[config.mk]
export PLATFORM = ihp-sg13g2
export DESIGN_NAME = write_back_pipe
export DESIGN_NICKNAME = d
export VERILOG_FILES = /design/src/rtl/write_back_pipe.sv
export SDC_FILE = /design/constraint.sdc
export NUM_CORES = 1
export LEC_CHECK = 0
export BUFFER_PORTS_ARGS = -buffer_cell sg13g2_buf_2
export CORE_UTILIZATION = 35
export DETAILED_ROUTE_END_ITERATION = 10
export RECOVER_POWER = 50
export SYNTH_ARGS = -nofsm -noshare
export SYNTH_HDL_FRONTEND = slang
export SYNTH_SLANG_ARGS = --single-unit
export TNS_END_PERCENT = 20
[constraint.sdc]
create_clock -name clk -period 2.8 [get_ports clk]
set_input_delay 0.28 -clock clk [delete_from_list [all_inputs] [get_ports clk]]
set_output_delay 0.28 -clock clk [all_outputs]
set_load 0.02 [all_outputs]
[src/rtl/write_back_pipe.sv]
// Write-back stage: ALU/memory result select, two-entry elastic buffer (head + skid)
// feeding the register-file write port, with forwarding lookup, last-write capture and retire count.
module write_back_pipe #(
  parameter int DATA_W     = 8,
  parameter int REG_ADDR_W = 3,
  parameter int CNT_W      = 16,
  parameter bit ZERO_REG   = 1'b1
) (
  input  logic                  clk,
  input  logic                  reset,
  input  logic                  in_valid,
  output logic                  in_ready,
  input  logic [DATA_W-1:0]     in_alu_res,
  input  logic [DATA_W-1:0]     in_mem_res,
  input  logic                  in_sel_mem,
  input  logic [REG_ADDR_W-1:0] in_rd,
  input  logic                  in_we,
  input  logic                  flush,
  input  logic                  rf_busy,
  output logic                  rf_we,
  output logic [REG_ADDR_W-1:0] rf_waddr,
  output logic [DATA_W-1:0]     rf_wdata,
  input  logic [REG_ADDR_W-1:0] fwd_qaddr,
  output logic                  fwd_hit,
  output logic [DATA_W-1:0]     fwd_data,
  output logic [DATA_W-1:0]     ans_wb,
  output logic [CNT_W-1:0]      retire_cnt
);

  typedef enum logic [1:0] {
    EMPTY = 2'd0,
    FULL  = 2'd1,
    SKID  = 2'd2
  } state_t;

  localparam logic [CNT_W-1:0] CNT_ONE = 1;

  function automatic logic [DATA_W-1:0] sel_result(input logic                sel_mem,
                                                   input logic [DATA_W-1:0] alu_res,
                                                   input logic [DATA_W-1:0] mem_res);
    return sel_mem ? mem_res : alu_res;
  endfunction

  // An entry only reaches the register file if it writes and does not target a hard-wired r0.
  function automatic logic writes_reg(input logic we, input logic [REG_ADDR_W-1:0] rd);
    return we && !(ZERO_REG && (rd == '0));
  endfunction

  state_t                state;
  logic                  vld_p1;
  logic                  skid_vld_p1;
  logic                  accept;
  logic                  retire;

  // Stage p0: incoming entry, already muxed
  logic [DATA_W-1:0]     data_p0;

  // Stage p1: head (oldest) and skid (youngest) entries
  logic [DATA_W-1:0]     head_data_p1;
  logic [REG_ADDR_W-1:0] head_rd_p1;
  logic                  head_we_p1;
  logic [DATA_W-1:0]     skid_data_p1;
  logic [REG_ADDR_W-1:0] skid_rd_p1;
  logic                  skid_we_p1;

  logic                  q_ok;
  logic                  head_match;
  logic                  skid_match;

  assign data_p0     = sel_result(in_sel_mem, in_alu_res, in_mem_res);
  assign vld_p1      = (state != EMPTY);
  assign skid_vld_p1 = (state == SKID);
  assign accept      = in_valid & in_ready & ~flush;
  assign retire      = vld_p1 & ~rf_busy & ~flush;

  assign rf_we    = retire & writes_reg(head_we_p1, head_rd_p1);
  assign rf_waddr = head_rd_p1;
  assign rf_wdata = head_data_p1;

  // in_ready is written alongside each state change so it always mirrors "next state != SKID".
  always_ff @(posedge clk or posedge reset) begin
    if (reset) begin
      state        <= EMPTY;
      in_ready     <= 1'b1;
      head_data_p1 <= '0;
      head_rd_p1   <= '0;
      head_we_p1   <= 1'b0;
    end else if (flush) begin
      state    <= EMPTY;
      in_ready <= 1'b1;
    end else begin
      case (state)
        EMPTY: begin
          if (accept) begin
            state        <= FULL;
            head_data_p1 <= data_p0;
            head_rd_p1   <= in_rd;
            head_we_p1   <= in_we;
          end
        end
        FULL: begin
          if (accept && retire) begin
            head_data_p1 <= data_p0;
            head_rd_p1   <= in_rd;
            head_we_p1   <= in_we;
          end else if (accept) begin
            state    <= SKID;
            in_ready <= 1'b0;
          end else if (retire) begin
            state <= EMPTY;
          end
        end
        SKID: begin
          if (retire) begin
            state        <= FULL;
            in_ready     <= 1'b1;
            head_data_p1 <= skid_data_p1;
            head_rd_p1   <= skid_rd_p1;
            head_we_p1   <= skid_we_p1;
          end
        end
        default: begin
          state    <= EMPTY;
          in_ready <= 1'b1;
        end
      endcase
    end
  end

  // Skid contents are only observed while state is SKID, so they need no reset.
  always_ff @(posedge clk) begin
    if ((state == FULL) && accept && !retire) begin
      skid_data_p1 <= data_p0;
      skid_rd_p1   <= in_rd;
      skid_we_p1   <= in_we;
    end
  end

  always_ff @(posedge clk or posedge reset) begin
    if (reset) begin
      ans_wb     <= '0;
      retire_cnt <= '0;
    end else begin
      if (rf_we) begin
        ans_wb <= head_data_p1;
      end
      if (retire) begin
        retire_cnt <= retire_cnt + CNT_ONE;
      end
    end
  end

  assign q_ok       = !(ZERO_REG && (fwd_qaddr == '0));
  assign head_match = vld_p1 & head_we_p1 & (head_rd_p1 == fwd_qaddr) & q_ok;
  assign skid_match = skid_vld_p1 & skid_we_p1 & (skid_rd_p1 == fwd_qaddr) & q_ok;

  // Skid is younger than head, so it wins when both match.
  always_comb begin
    fwd_hit  = 1'b0;
    fwd_data = '0;
    if (!flush) begin
      if (skid_match) begin
        fwd_hit  = 1'b1;
        fwd_data = skid_data_p1;
      end else if (head_match) begin
        fwd_hit  = 1'b1;
        fwd_data = head_data_p1;
      end
    end
  end

endmodule

==> flow_summary.yaml, run 1 <==
status:
  status: "complete, no violations"
clock_tree:
  root_buffer: "buf_4"
  cts_tree: "built"
  htreeDepth: 3
  cts_made_buffers: 9
  post-cts-setup-buffers: 0
  clk_path_buf_depth: 2
  clock_sinks: 51
  cts_resized: 0
  insertion_delay_ns: 0.23
  clk_pin_slew_ns: 0.05
  holdBufCountCts: 0
sta:
  rsz0062_at_grt: "no"
  fin_crit_ns: 1.812
  fin_tns_setup_ns: 0
  maxSlewHeadroom: 0.8141
  hold_viol_final: 0
  skew_ns: 0.005501
  period_share: 0.6473
  finalSetupViolCount: 0
  tightest_slew_ns: 0.4662
  timing.fmax_mhz: 551.8
  drv_fanout: 0
  finalMaxSlewViolations: 0
drt:
  drt_iter0_drc: 103
  wl_um: 8841
  wl_per_cell_um: 24.36
  remaining_drc_errors: 0
  vias: 1970
  wl_metal4_um: 223
  vias_per_cell: 5.427
  wl_metal2_um: 4441
  dr_wl_metal3_um: 4176
  postRouteAntennaNets: 0
  dr.pass1.iters: 4
worst_setup_path:
  worstPathCellList: "nand2b_1, buf_1, nor4_1, a22oi_1, buf_1, mux2_1, buf_2"
  endpoint_kind: "output pin"
  path_depth: 7
  critical_path_class: "reg -> out"
  cpMostUsedCell: "buf_1"
  start_kind: "flop"
  required_ns: 2.52
  crit_fanout: 8
  worst-r2r-setup-slack_ns: 1.35
  r2r-start: "state[0]"
  crit_slowest_cell: "dfrbpq_1"
  max_stage_delay_ns: 0.24
  rr_worst_depth: 5
  cp_top_family: "buffers and inverters"
  reg2reg_to: "skid_data_p1[4]"
  critPathLaunch: "state[1]"
  worstPathArrival_ns: 1.53
  path_buf_inv: 3
  crit_end: "fwd_data[6]"
placement:
  port-buffer-count: 74
  gp_congestion: 0.5198
  placed_cells: 349
  dpl.hpwl_um: 7391
pwr:
  power.density_mw_per_mm2: 338.8
  ir_drop_mv: 3.055
  pwr-share-comb: 0.187
  clockPowerShare: 0.144
  p_leak_uw: 0.4959
  internal_power_uw: 1514
  seq_power_share: 0.670
  swShare: 0.2225
  switchingPower_uw: 433.4
floorplanning:
  initial_core_util: 0.3661
  core_area_mm2: 0.01334
  rows: 30
  n_tap_cell: 0
  die_w_um: 153.1
  die_area_mm2: 0.02344
  io-pin-count: 75
  die_h_um: 153.1
global_route:
  grt_overflow_total: 0
  grt_pass1_vias: 2179
  antenna_found_initial: 0
  grt_pass1_wl_um: 14280
  grt_max_degree: 9
  grt.total_usage: 0.05394
yosys:
  syn_area_mm2: 0.004883
  synth.area.top_cells: "dfrbpq_1, mux2_1, xnor2_1"
  synth.distinct_cells: 31
  avgSynthCellArea_um2: 18.92
  synthFlopType: "dfrbpq_1"
  post-synth-top-area-cell: "dfrbpq_1"
  ys_seq_elements: 51
  yosysSeqAreaShare: 0.5117
  yosys_warnings: 1
  synthDominantCellAreaShare: 0.5117
  synthCells: 258
final_layout:
  drive_gt1_frac: 0.1736
  num-fill-cells: 840
  finalNetCount: 389
  stdcell_count: 363
  syn_to_final_growth_pct: 17.76
  most-common-layout-cells: "dfrbpq_1, buf_2, mux2_1"
  antenna_cells: 0
min_path:
  worstHoldPathType: "in -> reg"
flow_run:
  cap_violations: 0
## metal layers
metal	up-vias	global-route usage	share of wire
Metal4	0	0.001169	0.025
Metal1	1116	-	-
Metal3	26	0.08894	0.47
Metal5	-	0	0
Metal2	828	0.1306	0.50
## layout make-up
type                    count  area (um2)  area share
clock inverters             5       27.22    0.004733
flip-flops and latches     51        2498      0.4345
tie cells                  12       87.09     0.01515
clock buffers               9       130.6     0.02272
repair buffers             94       774.7      0.1347
inverters                  11       59.88     0.01041
multi-input cells         181        2172      0.3777
## registers in the layout, summed over array words and instances (netlist names)
| register | flops |
|---|---|
| ans_wb | 8 |
| skid_rd_p1 | 3 |
| head_we_p1 | 1 |
| state | 2 |
| rf_wdata | 8 |
| skid_we_p1 | 1 |
| rf_waddr | 3 |
| retire_cnt | 16 |
| skid_data_p1 | 8 |
| in_ready | 1 |
## cell usage after synthesis, types with 2 or more instances
cell type / instances
dfrbpq_1: 51
mux2_1: 44
nor2b_1: 15
a21oi_1: 14
nand2_1: 14
nor3_1: 13
xnor2_1: 13
nand3_1: 12
inv_1: 11
nor2_1: 11
o21ai_1: 8
xor2_1: 8
buf_2: 7
nand4_1: 5
and2_1: 4
buf_1: 4
or2_1: 4
nand2b_1: 3
nand3b_1: 3
buf_4: 2
nor4_1: 2
## logic make-up after synthesis
family	Yosys count	synth area share
multiplexers	44	0.1635
other	1	0.001486
flip-flops	51	0.5117
buffers and inverters	25	0.04199
XOR/XNOR	21	0.06243
AND/OR/NAND/NOR	91	0.1702
AO/OA/AOI/OAI	25	0.04867
## power groups by stage
stage | combinational, uW | clock (uW) | sequential [uW]
after global routing | 401 | 322 | 1330
after detailed placement | 384 | 0 | 1320
after global placement | 380 | 0 | 1320
after floorplan | 178 | 0 | 1360
final | 363 | 280 | 1310
after CTS | 385 | 291 | 1310
## metrics by stage
stage	hold slack [ns]	area, um2	total power (uW)	setup slack (ns)	util
final	0.2145	5750	1948	0.9877	0.4312
after global routing	0.2002	5750	2049	0.7932	0.4312
after CTS	0.2067	5792	1987	0.9643	0.4343
after detailed placement	0.2689	5634	1708	1.156	0.4224
after global placement	0.2666	5634	1701	1.183	0.4224
after floorplan	0.2712	4962	1539	1.611	-
## worst min-delay path by stage
stage / startpoint / to / cells after the start
final: flush / in_ready / 2
after global routing: flush / in_ready / 2
after CTS: flush / in_ready / 2
after detailed placement: retire_cnt[15] / retire_cnt[15] / 1
after global placement: retire_cnt[15] / retire_cnt[15] / 1
after floorplan: skid_data_p1[2] / skid_data_p1[2] / 2
Power figures use the tool's default switching activity.
==> run 2: changes to the inputs <==
- clock period: 2.8 -> 1.5 ns (I/O delays scaled with it)
==> flow_summary.yaml, run 2 (synthesized netlist as in run 1, its figures left out) <==
worst_setup_path:
  max_stage_delay_ns: 0.21
  worstPathArrival_ns: 1.25
  crit_fanout: 8
  required_ns: 1.35
  path_buf_inv: 3
  start_kind: "flop"
  critical_path_class: "reg -> out"
  crit_slowest_cell: "dfrbpq_1"
  worstPathCellList: "nand2b_2, buf_1, nor3_2, a22oi_1, buf_8, mux2_1, buf_2"
  endpoint_kind: "output pin"
  cp_top_family: "buffers and inverters"
sta:
  period_share: 0.9361
  timing.fmax_mhz: 712.2
  hold_viol_final: 0
  maxSlewHeadroom: 0.9021
  tightest_slew_ns: 0.2456
  drv_fanout: 0
  fin_crit_ns: 1.404
  finalMaxSlewViolations: 0
  skew_ns: 0.004374
  finalSetupViolCount: 0
floorplanning:
  die_area_mm2: 0.02344
  die_w_um: 153.1
  initial_core_util: 0.3661
  die_h_um: 153.1
  core_area_mm2: 0.01334
  n_tap_cell: 0
  io-pin-count: 75
  rows: 30
final_layout:
  final_common_cell: "buf_2"
  regMostFlops: "retire_cnt"
  most-common-layout-cells: "buf_2, dfrbpq_1, buf_1"
  final_area_mm2: 0.005888
  drive_gt1_frac: 0.1941
  final_core_util: 0.4415
  finalNetCount: 397
  syn_to_final_growth_pct: 20.59
  stdcell_count: 371
  antenna_cells: 0
  largest_register_ff_count: 16
status:
  status: "complete, no violations"
placement:
  placed_cells: 352
  port-buffer-count: 74
  gp_congestion: 0.5170
  dpl.hpwl_um: 7538
  dpl_cell_area_mm2: 0.005661
pwr:
  seq_power_share: 0.664
  clockPowerShare: 0.144
  power.density_mw_per_mm2: 621.8
  p_leak_uw: 0.4926
  total_power_uw: 3661
  pwr-share-comb: 0.192
  swShare: 0.2258
  ir_drop_mv: 4.789
  switchingPower_uw: 826.8
  internal_power_uw: 2834
drt:
  dr.pass1.iters: 4
  vias_per_cell: 5.561
  remaining_drc_errors: 0
  vias: 2063
  drt_iter0_drc: 105
  wl_um: 9235
  postRouteAntennaNets: 0
  wl_per_cell_um: 24.89
global_route:
  grt_pass1_wl_um: 14900
  grt_max_degree: 9
  grt_pass1_vias: 2249
  antenna_found_initial: 0
  grt.total_usage: 0.05580
  grt_overflow_total: 0
clock_tree:
  root_buffer: "buf_4"
  clk_path_buf_depth: 2
  htreeDepth: 3
  clock_sinks: 51
  cts_made_buffers: 9
  cts_tree: "built"
  insertion_delay_ns: 0.23
  clk_pin_slew_ns: 0.05
min_path:
  worstHoldPathType: "in -> reg"
flow_run:
  cap_violations: 0
==> run 2: changes by cell type in the layout (fill, tap and decap cells not counted), sizes merged <==
cell / change
buf: +8
==> run 2: worst paths after layout <==
path	from	to	slack (ns)	depth (start not counted)
hold reg to reg	retire_cnt[15]	retire_cnt[15]	0.28	1
setup reg to reg	retire_cnt[0]	retire_cnt[12]	0.23	5
hold / removal	flush	in_ready	0.09	2
min in group asynchronous	reset	retire_cnt[8]	0.35	3
max in group asynchronous	reset	state[0]	0.98	3
setup / recovery	state[0]	fwd_data[1]	0.1	7
==> run 2: power by group through the flow <==
stage,registers [uW],clock network [uW],logic [uW]
final,2430,527,702
after global routing,2470,604,771
after CTS,2440,543,726
after detailed placement,2470,0,723
after global placement,2460,0,718
after floorplan,2540,0,333
==> run 2: final cells by class <==
| class | count | area, um2 |
|---|---|---|
| Sequential cell | 51 | 2500 |
| Clock inverter | 5 | 27.22 |
| Tie cell | 12 | 87.09 |
| Timing Repair Buffer | 102 | 872.7 |
| Multi-Input combinational cell | 181 | 2210 |
| Fill cell | 821 | 7448 |
| Inverter | 11 | 59.88 |
| Clock buffer | 9 | 130.6 |
==> run 2: per-layer routing <==
layer / vias up / GRT usage / wire [um]
Metal1: 1133 / - / -
Metal2: 910 / 0.1358 / 4774
Metal3: 20 / 0.09176 / 4355
Metal4: 0 / 0.0007796 / 105
Metal5: - / 0 / 0
==> run 2: timing repair <==
| action | in CTS | in global routing |
|---|---|---|
| hold buffers | 0 | 0 |
| resized for setup | 0 | 13 |
| setup buffers | 3 | 2 |
| pin swaps | 0 | 2 |
| endpoints found under the setup margin | 8 | 8 |
==> run 2: through the flow <==
step / setup slack (ns) / setup TNS [ns] / hold slack [ns]
after detailed placement: 0.1664 / 0 / 0.2718
after global placement: 0.2614 / 0 / 0.2670
after floorplan: 0.4161 / 0 / 0.2356
final: 0.09581 / 0 / 0.09220
after CTS: 0.002865 / 0 / 0.09099
after global routing: -0.009272 / -0.04090 / 0.09583
